**src/rtl/periph_write_sequencer_if.sv**
```systemverilog
// Peripheral register bus between the write sequencer (master) and the
// peripheral block (slave).
interface periph_write_sequencer_if;
    logic       bus_enable;
    logic [5:0] bus_address;
    logic [7:0] bus_data_out;
    logic       bus_write_enable;
    logic [7:0] bus_data_in;
    logic       wait_video;

    modport master (
        output bus_enable,
        output bus_address,
        output bus_data_out,
        output bus_write_enable,
        input  bus_data_in,
        input  wait_video
    );

    modport slave (
        input  bus_enable,
        input  bus_address,
        input  bus_data_out,
        input  bus_write_enable,
        output bus_data_in,
        output wait_video
    );
endinterface

```
**src/rtl/periph_write_sequencer.sv**
```systemverilog
// Replays queued register writes from a FIFO onto the peripheral bus, honouring
// the wait_video stall after each access. PERIPH_SEQ_READBACK_EN adds read entries.
module periph_write_sequencer #(
    parameter int DEPTH         = 16,
    parameter int SETTLE_CYCLES = 1
) (
    input  logic                     raw_clk,
    input  logic                     reset,
    input  logic                     push_valid,
    input  logic [14:0]              push_entry,
    output logic                     push_ready,
    input  logic                     flush,
    output logic [$clog2(DEPTH):0]   fifo_count,
    output logic                     busy,
    periph_write_sequencer_if.master bus,
    output logic [7:0]               rd_data,
    output logic                     rd_valid,
    input  logic                     rd_ack
);
    localparam int PTR_W = $clog2(DEPTH);
    localparam int CNT_W = PTR_W + 1;
    localparam int SET_W = (SETTLE_CYCLES > 1) ? $clog2(SETTLE_CYCLES) : 1;

    typedef enum logic [1:0] {
        ST_IDLE,
        ST_ISSUE,
        ST_SETTLE,
        ST_WAIT
    } state_t;

    logic [14:0]      fifo_mem [DEPTH];
    logic [PTR_W-1:0] wr_ptr_reg, rd_ptr_reg;
    logic [CNT_W-1:0] count_reg;
    logic [14:0]      head_entry;

    state_t           state_reg, state_next;
    logic [SET_W-1:0] settle_reg, settle_next;
    logic [5:0]       addr_reg, addr_next;
    logic [7:0]       data_reg, data_next;
    logic             is_read_reg, is_read_next;

    logic             bus_en_reg, bus_we_reg;
    logic [5:0]       bus_addr_reg;
    logic [7:0]       bus_dout_reg;

    logic             push_fire, pop, head_is_read, read_stall, capture;

    assign head_entry = fifo_mem[rd_ptr_reg];
    assign push_ready = (count_reg != CNT_W'(DEPTH));
    assign push_fire  = push_valid && push_ready;
    assign fifo_count = count_reg;
    assign busy       = (state_reg != ST_IDLE) || (count_reg != '0);

    // A flush also withholds the head so the discarded entries never reach the bus.
    assign pop = (state_reg == ST_IDLE) && (count_reg != '0) && !bus.wait_video
                 && !read_stall && !flush;

    assign capture = (state_reg == ST_SETTLE) && (settle_reg == '0) && is_read_reg;

    always_ff @(posedge raw_clk) begin
        if (push_fire && !flush) begin
            fifo_mem[wr_ptr_reg] <= push_entry;
        end
    end

    always_ff @(posedge raw_clk or negedge reset) begin
        if (!reset) begin
            wr_ptr_reg <= '0;
            rd_ptr_reg <= '0;
            count_reg  <= '0;
        end else if (flush) begin
            wr_ptr_reg <= '0;
            rd_ptr_reg <= '0;
            count_reg  <= '0;
        end else begin
            if (push_fire) wr_ptr_reg <= wr_ptr_reg + 1'b1;
            if (pop)       rd_ptr_reg <= rd_ptr_reg + 1'b1;
            case ({push_fire, pop})
                2'b10:   count_reg <= count_reg + 1'b1;
                2'b01:   count_reg <= count_reg - 1'b1;
                default: count_reg <= count_reg;
            endcase
        end
    end

    always_comb begin
        state_next   = state_reg;
        settle_next  = settle_reg;
        addr_next    = addr_reg;
        data_next    = data_reg;
        is_read_next = is_read_reg;
        case (state_reg)
            ST_IDLE: begin
                if (pop) begin
                    addr_next    = head_entry[13:8];
                    data_next    = head_entry[7:0];
                    is_read_next = head_is_read;
                    state_next   = ST_ISSUE;
                end
            end
            ST_ISSUE: begin
                settle_next = '0;
                state_next  = ST_SETTLE;
            end
            ST_SETTLE: begin
                if (settle_reg == SET_W'(SETTLE_CYCLES - 1)) begin
                    state_next = ST_WAIT;
                end else begin
                    settle_next = settle_reg + 1'b1;
                end
            end
            ST_WAIT: begin
                if (!bus.wait_video) state_next = ST_IDLE;
            end
            default: state_next = ST_IDLE;
        endcase
    end

    // Bus outputs are registered from the next state so they are live only during ISSUE.
    always_ff @(posedge raw_clk or negedge reset) begin
        if (!reset) begin
            state_reg    <= ST_IDLE;
            settle_reg   <= '0;
            addr_reg     <= '0;
            data_reg     <= '0;
            is_read_reg  <= 1'b0;
            bus_en_reg   <= 1'b0;
            bus_we_reg   <= 1'b0;
            bus_addr_reg <= '0;
            bus_dout_reg <= '0;
        end else begin
            state_reg    <= state_next;
            settle_reg   <= settle_next;
            addr_reg     <= addr_next;
            data_reg     <= data_next;
            is_read_reg  <= is_read_next;
            bus_en_reg   <= (state_next == ST_ISSUE);
            bus_we_reg   <= (state_next == ST_ISSUE) && !is_read_next;
            bus_addr_reg <= (state_next == ST_ISSUE) ? addr_next : 6'd0;
            bus_dout_reg <= (state_next == ST_ISSUE && !is_read_next) ? data_next : 8'd0;
        end
    end

    assign bus.bus_enable       = bus_en_reg;
    assign bus.bus_write_enable = bus_we_reg;
    assign bus.bus_address      = bus_addr_reg;
    assign bus.bus_data_out     = bus_dout_reg;

`ifdef PERIPH_SEQ_READBACK_EN
    logic [7:0] rd_data_reg;
    logic       rd_valid_reg;

    assign head_is_read = head_entry[14];
    assign read_stall   = head_is_read && rd_valid_reg;

    // A capture takes priority over an acknowledge in the same cycle.
    always_ff @(posedge raw_clk or negedge reset) begin
        if (!reset) begin
            rd_data_reg  <= '0;
            rd_valid_reg <= 1'b0;
        end else if (capture) begin
            rd_data_reg  <= bus.bus_data_in;
            rd_valid_reg <= 1'b1;
        end else if (rd_ack && rd_valid_reg) begin
            rd_valid_reg <= 1'b0;
        end
    end

    assign rd_data  = rd_data_reg;
    assign rd_valid = rd_valid_reg;
`else
    logic unused_readback;

    assign head_is_read    = 1'b0;
    assign read_stall      = 1'b0;
    assign rd_data         = 8'd0;
    assign rd_valid        = 1'b0;
    assign unused_readback = ^{rd_ack, head_entry[14], bus.bus_data_in, capture};
`endif
endmodule
```
**src/flat_wrapper.sv**
```systemverilog
// flat-port wrapper written by rule: the top's interface ports become plain ports
module periph_write_sequencer_flat 
#(
    parameter int DEPTH         = 16,
    parameter int SETTLE_CYCLES = 1
)
  (raw_clk, reset, push_valid, push_entry, push_ready, flush, fifo_count, busy, rd_data, rd_valid, rd_ack, bus_bus_enable, bus_bus_address, bus_bus_data_out, bus_bus_write_enable, bus_bus_data_in, bus_wait_video);
  periph_write_sequencer_if bus_i ();
  input  logic raw_clk;
  input  logic reset;
  input  logic push_valid;
  input  logic [14:0] push_entry;
  output logic push_ready;
  input  logic flush;
  output logic [$clog2(DEPTH):0] fifo_count;
  output logic busy;
  output logic [7:0] rd_data;
  output logic rd_valid;
  input  logic rd_ack;
  output wire logic [$bits(bus_i.bus_enable)-1:0] bus_bus_enable;
  output wire logic [$bits(bus_i.bus_address)-1:0] bus_bus_address;
  output wire logic [$bits(bus_i.bus_data_out)-1:0] bus_bus_data_out;
  output wire logic [$bits(bus_i.bus_write_enable)-1:0] bus_bus_write_enable;
  input wire logic [$bits(bus_i.bus_data_in)-1:0] bus_bus_data_in;
  input wire logic [$bits(bus_i.wait_video)-1:0] bus_wait_video;
  assign bus_bus_enable = bus_i.bus_enable;
  assign bus_bus_address = bus_i.bus_address;
  assign bus_bus_data_out = bus_i.bus_data_out;
  assign bus_bus_write_enable = bus_i.bus_write_enable;
  assign bus_i.bus_data_in = bus_bus_data_in;
  assign bus_i.wait_video = bus_wait_video;
  periph_write_sequencer #(.DEPTH(DEPTH), .SETTLE_CYCLES(SETTLE_CYCLES)) u_core (.raw_clk(raw_clk), .reset(reset), .push_valid(push_valid), .push_entry(push_entry), .push_ready(push_ready), .flush(flush), .fifo_count(fifo_count), .busy(busy), .bus(bus_i), .rd_data(rd_data), .rd_valid(rd_valid), .rd_ack(rd_ack));
endmodule
```
**config.mk**
```make
export PLATFORM = ihp-sg13g2
export DESIGN_NAME = periph_write_sequencer_flat
export DESIGN_NICKNAME = d
export VERILOG_FILES = /design/src/rtl/periph_write_sequencer_if.sv /design/src/rtl/periph_write_sequencer.sv /design/src/flat_wrapper.sv
export SDC_FILE = /design/constraint.sdc
export NUM_CORES = 1
export LEC_CHECK = 0
export ABC_AREA = 0
export ABC_CLOCK_PERIOD_IN_PS = 2850
export BUFFER_PORTS_ARGS = -buffer_cell sg13g2_buf_2
export CAP_MARGIN = 10
export CELL_PAD_IN_SITES_DETAIL_PLACEMENT = 0
export CELL_PAD_IN_SITES_GLOBAL_PLACEMENT = 1
export CORE_ASPECT_RATIO = 1.25
export CORE_MARGIN = 24
export CORE_UTILIZATION = 42
export CTS_CLUSTER_DIAMETER = 150
export DETAILED_ROUTE_END_ITERATION = 16
export PLACE_DENSITY = 0.78
export SYNTH_ARGS = -nofsm -noshare
export SYNTH_HDL_FRONTEND = slang
export SYNTH_SLANG_ARGS = --single-unit
```
**constraint.sdc**
```tcl
create_clock -name raw_clk -period 2.85 [get_ports raw_clk]
set_input_delay 0.4275 -clock raw_clk [delete_from_list [all_inputs] [get_ports raw_clk]]
set_output_delay 0.4275 -clock raw_clk [all_outputs]
set_load 0.005 [all_outputs]
```
==> qor.log, run 1 <==
INFO  outcome        run_status=complete, no violations
INFO  yosys          yosysTopAreaCell=dfrbpq_1
INFO  hold_path      hold_critical_path_depth=2
INFO  clock_network  cts.sinks=254
INFO  floorplan      die_y=299um
INFO  route          ant_nets=0
INFO  yosys          synth.yosys.seq_area_share=59.0%
INFO  sta            final.period_utilization=68.6%
INFO  power          static-leakage-power=1700nW
INFO  sta            slew-limit-headroom=76.2%
INFO  cells_and_area syn2layout_area_growth=15.9%
INFO  placement      dp_hpwl=26500um
INFO  grt            wire_length_of_the_first_global_routing_pass=54800um
INFO  cells_and_area final_common_cell=dfrbpq_1
INFO  critical_path  setup_slack_reg_to_reg=0.89ns
INFO  run            max_cap_viol_count=0
INFO  route          drt_iter0_drcs=286
INFO  critical_path  beginning_of_the_worst_register_to_register_path=u_core.fifo_count[2]$_DFFE_PN0P_
INFO  yosys          netlist-cell-type-count=34
INFO  clock_network  clock_path_buffers=3
INFO  power          pwr_density_cell=357nW/um2
INFO  route          routed_wl=36300um
INFO  floorplan      core=49200um2
INFO  cells_and_area nFillCells=2635
INFO  hold_path      hold_class=input port to flip-flop
INFO  grt            number_of_global_route_vias_before_repair=7277
INFO  sta            final-setup-viol-count=0
INFO  yosys          synth_area_leaders=dfrbpq_1 (59%), mux2_1 (19%), mux4_1 (10%)
INFO  yosys          dominantRegCellSynth=dfrbpq_1
INFO  sta            totalNegativeSetupSlack=0ns
INFO  clock_network  post_cts_resized=0
INFO  critical_path  critPathRequiredTime=3.02ns
INFO  grt            remaining_global_route_overflow=0
INFO  placement      port-buffer-count=41
INFO  sta            final_hold_viol_count=0
INFO  critical_path  critical_path_peak_fanout=8
INFO  floorplan      tapCellCount=0
INFO  yosys          syn_area=21100um2
INFO  clock_network  htree_num_levels=3
INFO  clock_network  postCtsSetupRepairBufs=0
INFO  cells_and_area max_flop_register=u_core.fifo_mem
INFO  route          drc=0
INFO  yosys          yosys_warnings=1
INFO  cells_and_area nNetsFinal=1109
INFO  hold_path      whs_endpoint=u_core.fifo_count[2]$_DFFE_PN0P_
INFO  yosys          fraction_of_post_synthesis_cell_area_in_the_top_cell_type_by_area=59.0%
INFO  route          post_drt_via_cell_ratio=6.08
INFO  cells_and_area fraction_of_layout_cells_with_a_size_suffix_above_1=10.3%
INFO  clock_network  hold_fix_buffers_at_cts=0
INFO  sta            unrepaired_setup_endpoints_after_global_routing=false
INFO  route          wl_per_cell=33.7um
INFO  yosys          synthCells=771
INFO  sta            clock-skew-final=0.00625ns
INFO  clock_network  tritoncts=built
INFO  critical_path  crit_arrival=2.12ns
INFO  sta            max_fanout_violation_count=0
INFO  clock_network  cts.reportedPaths.clkPinSlew=0.02ns
INFO  clock_network  clk-insertion-delay-late=0.29ns
INFO  critical_path  worst-r2r-cell-count=6
INFO  sta            fmax=511MHz
INFO  cells_and_area flip_flop_count_of_the_largest_register_all_copies_and_words_added=224
INFO  power          vdd.ir_drop.worst=3780uV
INFO  floorplan      floorplan.die.width=248um
INFO  hold_path      holdCritStartpoint=flush
INFO  placement      gp_congestion=0.476
INFO  critical_path  crit-reg2reg-capture=u_core.fifo_mem[4][2]$_DFFE_PP_
INFO  yosys          avg_cell_area_syn=27.4um2
INFO  cells_and_area layout.cells.most_common_list=dfrbpq_1 (254), mux2_1 (224), tiehi (224)
INFO  critical_path  worstSetupPathType=flip-flop to flip-flop
INFO  grt            grt.total_usage=6.49%
INFO  floorplan      num_io_pins=61
INFO  grt            maximum_number_of_pins_on_one_net_before_global_route_repair=9
INFO  floorplan      die-area=74200um2
INFO  sta            final_period_minus_worst_setup_slack=1.96ns
INFO  route          routed-via-count=6558
INFO  critical_path  crit_path_end_kind=flip-flop
INFO  floorplan      floorplan.rows=65
INFO  clock_network  clock_tree.root_cell=buf_8
INFO  power          total_power=8.73mW
INFO  clock_network  cts-buffers-inserted=41
INFO  sta            tightestPinTransition=0.596ns
INFO  sta            timing.final.max_slew_violations=0
INFO  cells_and_area antenna_diode_count=0
INFO  yosys          ys_ff_latch=254
INFO  grt            antenna_found_initial=0
INFO  route          drtPass1Iterations=4
INFO  floorplan      floorplan.initialDensity=42.9%
INFO  critical_path  worst_setup_path_start_kind=flip-flop
cell families (layout without fill, tap and decap cells):
kind of cell | Yosys count | in the layout | synth area share (%)
AND/OR/NAND/NOR | 73 | 73 | 3.33
multiplexers | 280 | 280 | 29.4
XOR/XNOR | 7 | 7 | 0.482
AO/OA/AOI/OAI | 59 | 59 | 2.88
other | 2 | 233 | 0.0688
flip-flops | 254 | 254 | 59.0
buffers and inverters | 96 | 173 | 4.88
metrics by stage:
stage	worst slack, ns	hold WS, ns	area (um2)	utilization, %	std cells
6_report	0.895	0.311	24500	49.7	1079
4_1_cts	0.874	0.288	24500	49.7	1079
3_3_place_gp	0.737	0.304	22800	46.3	1037
3_5_place_dp	0.703	0.309	22800	46.3	1037
2_1_floorplan	1.41	0.286	22800	-	1002
5_1_grt	0.714	0.287	24500	49.7	1079
power breakdown:
| part | internal [mW] | total, mW | switching [mW] |
|---|---|---|---|
| Clock | 1.86 | 2.88 | 1.01 |
| Sequential | 5.24 | 5.35 | 0.107 |
| Combinational | 0.292 | 0.501 | 0.209 |
worst max path at each step:
stage,startpoint,to,slack [ns],depth (start not counted)
after detailed placement,push_valid,u_core.fifo_mem[4][2]$_DFFE_PP_,0.70,7
after floorplan,flush,u_core.rd_ptr_reg[3]$_DFFE_PN0P_,1.41,8
after global routing,u_core.fifo_count[2]$_DFFE_PN0P_,u_core.fifo_mem[6][5]$_DFFE_PP_,0.71,7
after global placement,push_valid,u_core.fifo_mem[4][5]$_DFFE_PP_,0.74,7
after CTS,u_core.fifo_count[2]$_DFFE_PN0P_,u_core.fifo_mem[4][2]$_DFFE_PP_,0.87,6
final,u_core.fifo_count[2]$_DFFE_PN0P_,u_core.fifo_mem[4][2]$_DFFE_PP_,0.89,6
metal layers:
layer | wire, um | up-vias | track usage (%)
Metal1 | - | 3457 | -
Metal2 | 19700 | 3057 | 15.8
Metal5 | 0 | - | 0
Metal3 | 16400 | 44 | 10.6
Metal4 | 305 | 0 | 0.0580
Yosys cell counts (2+ instances only):
cell / instances
nand2b_1: 7
nor2_1: 14
a21oi_1: 21
buf_8: 20
mux4_1: 56
nand3_1: 8
o21ai_1: 5
nand4_1: 4
nor2b_1: 4
nor3_1: 5
and2_1: 2
xnor2_1: 3
dfrbpq_1: 254
inv_1: 6
xor2_1: 4
nor4_1: 2
mux2_1: 224
a22oi_1: 28
nand2_1: 5
buf_4: 2
a21o_1: 3
nand2_2: 16
buf_1: 67
final cells by class:
type	count	area, um2	share of cell area [%]
Inverter	6	32.7	0.134
Multi-Input combinational cell	419	7610	31.1
Clock buffer	41	1660	6.80
Sequential cell	254	12400	50.9
Timing Repair Buffer	125	1010	4.11
Tie cell	233	1690	6.92
Clock inverter	1	7.26	0.0297
worst max-delay path, cell delays in order, from the launching register on:
cell and delay [ns]:
dfrbpq_1 0.26, nor4_2 0.12, a21oi_2 0.17, nor2b_1 0.47, nand2_2 0.41, buf_2 0.23, mux2_1 0.17
Power figures use the tool's default switching activity.
==> run 2, diff against run 1 <==
--- a/config.mk
+++ b/config.mk
@@ -5,8 +5,8 @@
 export SDC_FILE = /design/constraint.sdc
 export NUM_CORES = 1
 export LEC_CHECK = 0
-export ABC_AREA = 0
-export ABC_CLOCK_PERIOD_IN_PS = 2850
+export ABC_AREA = 1
+export ABC_CLOCK_PERIOD_IN_PS = 1900
 export BUFFER_PORTS_ARGS = -buffer_cell sg13g2_buf_2
 export CAP_MARGIN = 10
 export CELL_PAD_IN_SITES_DETAIL_PLACEMENT = 0
@@ -16,7 +16,7 @@
 export CORE_UTILIZATION = 42
 export CTS_CLUSTER_DIAMETER = 150
 export DETAILED_ROUTE_END_ITERATION = 16
-export PLACE_DENSITY = 0.78
+export PLACE_DENSITY = 0.82
 export SYNTH_ARGS = -nofsm -noshare
 export SYNTH_HDL_FRONTEND = slang
 export SYNTH_SLANG_ARGS = --single-unit
==> constraint.sdc (replaced) <==
create_clock -name raw_clk -period 1.9 [get_ports raw_clk]
set_input_delay 0.285 -clock raw_clk [delete_from_list [all_inputs] [get_ports raw_clk]]
set_output_delay 0.285 -clock raw_clk [all_outputs]
set_load 0.005 [all_outputs]
==> qor.log, run 2 <==
INFO  floorplan      die-area=76500um2
INFO  clock_network  htree_num_levels=3
INFO  critical_path  worst_setup_path_start_kind=flip-flop
INFO  clock_network  cts.sinks=254
INFO  cells_and_area multi_input_comb_area=7780um2
INFO  critical_path  critical_path.cell_chain=nor2_2 > nand3_1 > nand2_2 > nor2_2 > inv_4 > nor3_2 > nand2_1 > buf_2 > nand2_1 > o21ai_1
INFO  sta            timing.final.max_slew_violations=0
INFO  route          drtPass1Iterations=5
INFO  clock_network  postCtsSetupRepairBufs=0
INFO  cells_and_area final_design_area_no_fill=25500um2
INFO  power          pwr_density_cell=519nW/um2
INFO  sta            unrepaired_setup_endpoints_after_global_routing=false
INFO  grt            antenna_found_initial=0
INFO  yosys          dominant_combinational_cell_family_by_area_after_synthesis=simple AND/OR/NAND/NOR gates
INFO  critical_path  worstSetupPathType=flip-flop to flip-flop
INFO  grt            wire_length_of_the_first_global_routing_pass=67400um
INFO  route          drt_iter0_drcs=542
INFO  clock_network  clock_tree.root_cell=buf_8
INFO  yosys          synth-compound-area-share=14.4%
INFO  power          vdd.ir_drop.worst=17300uV
INFO  cells_and_area antenna_diode_count=0
INFO  yosys          netlist-cell-type-count=31
INFO  cells_and_area nFillCells=2940
INFO  clock_network  tritoncts=built
INFO  yosys          yosys_warnings=1
INFO  yosys          synth.mux.area_fraction=0.0829%
INFO  route          routed_wl=43700um
INFO  clock_network  cts.reportedPaths.clkPinSlew=0.02ns
INFO  power          static-leakage-power=1710nW
INFO  critical_path  critical-path-slowest-cell=nand2_1
INFO  floorplan      floorplan.rows=66
INFO  yosys          synth_area_leaders=dfrbpq_1 (57%), o21ai_1 (9.5%), nand2_1 (9.2%)
INFO  sta            tightestPinTransition=0.437ns
INFO  yosys          ys_ff_latch=254
INFO  route          ant_nets=0
INFO  route          wl_per_cell=26.1um
INFO  critical_path  crit_arrival=1.89ns
INFO  yosys          yosysTopAreaCell=dfrbpq_1
INFO  grt            grt.total_usage=7.50%
INFO  grt            remaining_global_route_overflow=0
INFO  yosys          fraction_of_post_synthesis_cell_area_in_the_top_cell_type_by_area=56.8%
INFO  cells_and_area nNetsFinal=1701
INFO  yosys          synth-xor-area-share=0.0663%
INFO  critical_path  gate_family_responsible_for_the_most_delay_along_the_worst_path=simple AND/OR/NAND/NOR gates
INFO  critical_path  critical_path_peak_fanout=8
INFO  clock_network  post_cts_resized=0
INFO  yosys          avg_cell_area_syn=16.7um2
INFO  floorplan      num_io_pins=61
INFO  floorplan      die_y=303um
INFO  sta            final_hold_viol_count=0
INFO  route          routed-via-count=9687
INFO  clock_network  hold_fix_buffers_at_cts=0
INFO  cells_and_area final_common_cell=nand2_1
INFO  sta            fmax=583MHz
INFO  floorplan      floorplan.initialDensity=43.0%
INFO  clock_network  clock_path_buffers=3
INFO  floorplan      core=50900um2
INFO  clock_network  clk-insertion-delay-late=0.30ns
INFO  floorplan      floorplan.die.width=252um
INFO  power          total_power=13.2mW
INFO  critical_path  critPathRequiredTime=2.08ns
INFO  placement      postPlaceCellArea=23800um2
INFO  critical_path  crit_path_end_kind=flip-flop
INFO  sta            slew-limit-headroom=82.6%
INFO  route          post_drt_via_cell_ratio=5.80
INFO  yosys          synthCells=1312
INFO  sta            final_period_minus_worst_setup_slack=1.71ns
INFO  critical_path  worst_path_largest_cell_delay=0.39ns
INFO  placement      dp_hpwl=32600um
INFO  yosys          yosys-top-cells-count=nand2_1 (277), dfrbpq_1 (254), o21ai_1 (230)
INFO  sta            final.period_utilization=90.2%
INFO  cells_and_area ff_latch_area=12400um2
INFO  cells_and_area layout.cells.most_common_list=nand2_1 (277), dfrbpq_1 (254), o21ai_1 (230)
INFO  sta            final-setup-viol-count=0
INFO  cells_and_area flip_flop_count_of_the_largest_register_all_copies_and_words_added=224
INFO  yosys          cell_with_the_most_instances_after_synthesis=nand2_1
INFO  yosys          dominantRegCellSynth=dfrbpq_1
INFO  yosys          syn_area=21900um2
INFO  grt            maximum_number_of_pins_on_one_net_before_global_route_repair=9
INFO  yosys          synth.yosys.seq_area_share=56.8%
INFO  cells_and_area fraction_of_layout_cells_with_a_size_suffix_above_1=8.68%
INFO  cells_and_area syn2layout_area_growth=16.5%
INFO  run            max_cap_viol_count=0
INFO  sta            totalNegativeSetupSlack=0ns
INFO  clock_network  cts-buffers-inserted=41
INFO  placement      gp_congestion=0.483
INFO  critical_path  worstPathBufferInverterCount=2
INFO  grt            number_of_global_route_vias_before_repair=9720
INFO  outcome        run_status=complete, no violations
INFO  yosys          synth-simple-area-share=21.0%
INFO  route          drc=0
INFO  sta            clock-skew-final=0.00931ns
INFO  cells_and_area max_flop_register=u_core.fifo_mem
INFO  hold_path      hold_class=input port to flip-flop
INFO  sta            max_fanout_violation_count=0
INFO  floorplan      tapCellCount=0
INFO  placement      port-buffer-count=41
run 2: cell types whose count changed after synthesis, moves of 29 or more:
cell	delta
o21ai_1	+225
a21oi_1	+54
mux2_1	-223
nand2b_1	+97
nand2_1	+272
buf_4	+29
nand3_1	+93
inv_1	+29
mux4_1	-56
run 2: worst reg2reg max path, delay by kind of cell, from the launching register on:
kind	cells	stage delay [ns]
simple gates	7	0.97
flops	1	0.26
compound gates	1	0.05
buf+inv	2	0.29
run 2: cell families after synthesis:
group	Yosys count
AND/OR/NAND/NOR	564
XOR/XNOR	1
flip-flops	254
multiplexers	1
other	2
AO/OA/AOI/OAI	337
buffers and inverters	153
run 2: stage by stage:
step / hold slack [ns] / worst slack [ns] / util [%] / cells
5_1_grt: 0.149 / 0.0176 / 50.1 / 1671
6_report: 0.165 / 0.186 / 50.1 / 1671
2_1_floorplan: 0.264 / 0.629 / - / 1543
3_5_place_dp: 0.279 / 0.0483 / 46.8 / 1629
4_1_cts: 0.140 / 0.0361 / 50.1 / 1671
3_3_place_gp: 0.275 / 0.236 / 46.8 / 1627
run 2: final cells by class:
class,count,share of cell area [%]
Sequential cell,254,48.8
Multi-Input combinational cell,903,30.5
Tie cell,233,6.63
Timing Repair Buffer,201,6.62
Clock buffer,41,6.53
Inverter,38,0.861
Clock inverter,1,0.0285
run 2: power breakdown:
| group | total (mW) | internal (mW) | switching, mW |
|---|---|---|---|
| combinational | 0.928 | 0.373 | 0.554 |
| sequential | 7.96 | 7.81 | 0.150 |
| clock | 4.34 | 2.79 | 1.55 |
run 2: path summary, 6_finish.rpt:
check / slack [ns] / to / start / depth (start not counted)
setup reg to reg: 0.19 / u_core.fifo_mem[10][8]$_DFFE_PP_ / u_core.fifo_count[0]$_DFFE_PN0P_ / 10
hold / removal: 0.16 / u_core.fifo_mem[14][4]$_DFFE_PP_ / push_entry[4] / 3
hold reg to reg: 0.28 / u_core.fifo_mem[12][1]$_DFFE_PP_ / u_core.fifo_mem[12][1]$_DFFE_PP_ / 2
setup / recovery: 0.19 / u_core.fifo_mem[10][8]$_DFFE_PP_ / u_core.fifo_count[0]$_DFFE_PN0P_ / 10
max in group asynchronous: 1.28 / u_core.rd_ptr_reg[2]$_DFFE_PN0P_ / reset / 2
min in group asynchronous: 0.21 / u_core.state_reg[1]$_DFF_PN0_ / reset / 1
run 2: layer usage:
metal / track usage (%) / share of wire [%] / wire length (um)
Metal5: 0 / 0 / 0
Metal4: 0 / 3.2 / 1380
Metal3: 11.7 / 43 / 19000
Metal2: 19.0 / 53 / 23300
==> run 3, diff against run 2 <==
--- a/config.mk
+++ b/config.mk
@@ -6,7 +6,7 @@
 export NUM_CORES = 1
 export LEC_CHECK = 0
 export ABC_AREA = 1
-export ABC_CLOCK_PERIOD_IN_PS = 1900
+export ABC_CLOCK_PERIOD_IN_PS = 1730
 export BUFFER_PORTS_ARGS = -buffer_cell sg13g2_buf_2
 export CAP_MARGIN = 10
 export CELL_PAD_IN_SITES_DETAIL_PLACEMENT = 0
==> constraint.sdc (replaced) <==
create_clock -name raw_clk -period 1.73 [get_ports raw_clk]
set_input_delay 0.2595 -clock raw_clk [delete_from_list [all_inputs] [get_ports raw_clk]]
set_output_delay 0.2595 -clock raw_clk [all_outputs]
set_load 0.005 [all_outputs]
==> qor.log, run 3 (synthesis results as in run 2) <==
INFO  critical_path  worstPathBufferInverterCount=2
INFO  grt            remaining_global_route_overflow=0
INFO  cells_and_area flip_flop_count_of_the_largest_register_all_copies_and_words_added=224
INFO  route          drtPass1Iterations=5
INFO  sta            max_fanout_violation_count=0
INFO  sta            totalNegativeSetupSlack=0ns
INFO  route          drc=0
INFO  critical_path  critical_path.cell_chain=nor2_2 > nand3_1 > nand2_2 > nor2_2 > inv_4 > nor3_2 > nand2_1 > buf_2 > o21ai_1
INFO  sta            slew-limit-headroom=83.2%
INFO  critical_path  critical-path-slowest-cell=nand2_1
INFO  placement      gp_congestion=0.481
INFO  sta            tightestPinTransition=0.421ns
INFO  critical_path  worst_path_largest_cell_delay=0.37ns
INFO  route          drt_iter0_drcs=504
INFO  cells_and_area final_design_area_no_fill=25600um2
INFO  sta            final.period_utilization=91.6%
INFO  cells_and_area syn2layout_area_growth=16.9%
INFO  clock_network  hold_fix_buffers_at_cts=0
INFO  sta            fmax=631MHz
INFO  grt            number_of_global_route_vias_before_repair=9711
INFO  critical_path  critPathRequiredTime=1.89ns
INFO  floorplan      die-area=76500um2
INFO  route          routed-via-count=9705
INFO  clock_network  postCtsSetupRepairBufs=0
INFO  floorplan      core=50900um2
INFO  clock_network  htree_num_levels=3
INFO  sta            final-setup-viol-count=0
INFO  power          vdd.ir_drop.worst=13400uV
INFO  placement      port-buffer-count=41
INFO  floorplan      floorplan.die.width=252um
INFO  grt            antenna_found_initial=0
INFO  cells_and_area layout.cells.most_common_list=nand2_1 (276), dfrbpq_1 (254), o21ai_1 (230)
INFO  cells_and_area nNetsFinal=1705
INFO  clock_network  clock_tree.root_cell=buf_8
INFO  hold_path      hold_class=input port to flip-flop
INFO  grt            maximum_number_of_pins_on_one_net_before_global_route_repair=9
INFO  floorplan      floorplan.rows=66
INFO  cells_and_area max_flop_register=u_core.fifo_mem
INFO  power          static-leakage-power=1700nW
INFO  critical_path  crit_path_end_kind=flip-flop
INFO  critical_path  worst_setup_path_start_kind=flip-flop
INFO  clock_network  clk-insertion-delay-late=0.30ns
INFO  cells_and_area final_common_cell=nand2_1
INFO  sta            clock-skew-final=0.00710ns
INFO  placement      dp_hpwl=32600um
INFO  sta            final.setup.worst_slack=0.145ns
INFO  run            max_cap_viol_count=0
INFO  clock_network  clock_path_buffers=3
INFO  route          ant_nets=0
INFO  critical_path  worstSetupPathType=flip-flop to flip-flop
INFO  cells_and_area fraction_of_layout_cells_with_a_size_suffix_above_1=8.78%
INFO  critical_path  gate_family_responsible_for_the_most_delay_along_the_worst_path=simple AND/OR/NAND/NOR gates
INFO  sta            final_hold_viol_count=0
INFO  floorplan      tapCellCount=0
INFO  clock_network  cts-buffers-inserted=41
INFO  placement      place_worst_setup_slack=0.148ns
INFO  critical_path  critical_path_peak_fanout=8
INFO  critical_path  crit_arrival=1.74ns
INFO  grt            wire_length_of_the_first_global_routing_pass=67100um
INFO  cells_and_area antenna_diode_count=0
INFO  route          routed_wl=43900um
INFO  sta            unrepaired_setup_endpoints_after_global_routing=false
INFO  placement      postPlaceCellArea=23900um2
INFO  floorplan      floorplan.initialDensity=43.0%
INFO  clock_network  post_cts_resized=0
INFO  sta            timing.final.max_slew_violations=0
INFO  floorplan      die_y=303um
INFO  power          total_power=14.5mW
INFO  grt            grt.total_usage=7.50%
INFO  route          post_drt_via_cell_ratio=5.79
INFO  clock_network  tritoncts=built
INFO  clock_network  cts.sinks=254
INFO  floorplan      num_io_pins=61
INFO  route          wl_per_cell=26.2um
INFO  cells_and_area nFillCells=2961
INFO  sta            final_period_minus_worst_setup_slack=1.59ns
INFO  critical_path  critPathMostFrequentCell=nor2_2
INFO  clock_network  cts.reportedPaths.clkPinSlew=0.03ns
INFO  outcome        run_status=complete, no violations
INFO  power          pwr_density_cell=567nW/um2
## run 3: per-layer routing
metal	GRT usage, %	share of wire, %	wire length (um)
Metal5	0	0.039	17
Metal3	11.7	43	18800
Metal2	19.0	54	23900
Metal4	0.0782	2.7	1200
## run 3: where the power goes
group	switching, mW	internal (mW)
Clock	1.69	3.07
Combinational	0.613	0.403
Sequential	0.163	8.58
## run 3: path summary, 6_finish.rpt
path / from / endpoint / slack (ns) / depth (start not counted)
hold reg to reg: u_core.fifo_mem[0][12]$_DFFE_PP_ / u_core.fifo_mem[0][12]$_DFFE_PP_ / 0.28 / 2
hold / removal: push_entry[3] / u_core.fifo_mem[14][3]$_DFFE_PP_ / 0.14 / 3
min in group asynchronous: reset / u_core.wr_ptr_reg[3]$_DFFE_PN0P_ / 0.18 / 1
setup / recovery: u_core.fifo_count[0]$_DFFE_PN0P_ / u_core.fifo_mem[10][1]$_DFFE_PP_ / 0.14 / 9
max in group asynchronous: reset / u_core.bus.bus_data_out[3]$_DFF_PN0_ / 1.12 / 2
setup reg to reg: u_core.fifo_count[0]$_DFFE_PN0P_ / u_core.fifo_mem[10][1]$_DFFE_PP_ / 0.14 / 9
## run 3: stage by stage
step / hold WS, ns / utilization, % / std cells
after floorplan: 0.264 / - / 1543
after global placement: 0.275 / 47.0 / 1633
after detailed placement: 0.279 / 47.0 / 1633
after CTS: 0.112 / 50.3 / 1675
after global routing: 0.114 / 50.3 / 1675
final: 0.137 / 50.3 / 1675
## run 3: final cells by class
cell class | count | area (um2) | share of cell area [%]
clock buffers | 41 | 1660 | 6.50
inverters | 38 | 220 | 0.858
repair buffers | 205 | 1780 | 6.95
multi-input cells | 903 | 7790 | 30.4
tie cells | 233 | 1690 | 6.61
flip-flops and latches | 254 | 12400 | 48.6
clock inverters | 1 | 7.26 | 0.0284
## run 3: tightest hold or removal path, delay by kind of cell
family	cells	cell delay, ns
buf+inv	1	0.06
compound gates	1	0.04
simple gates	1	0.04
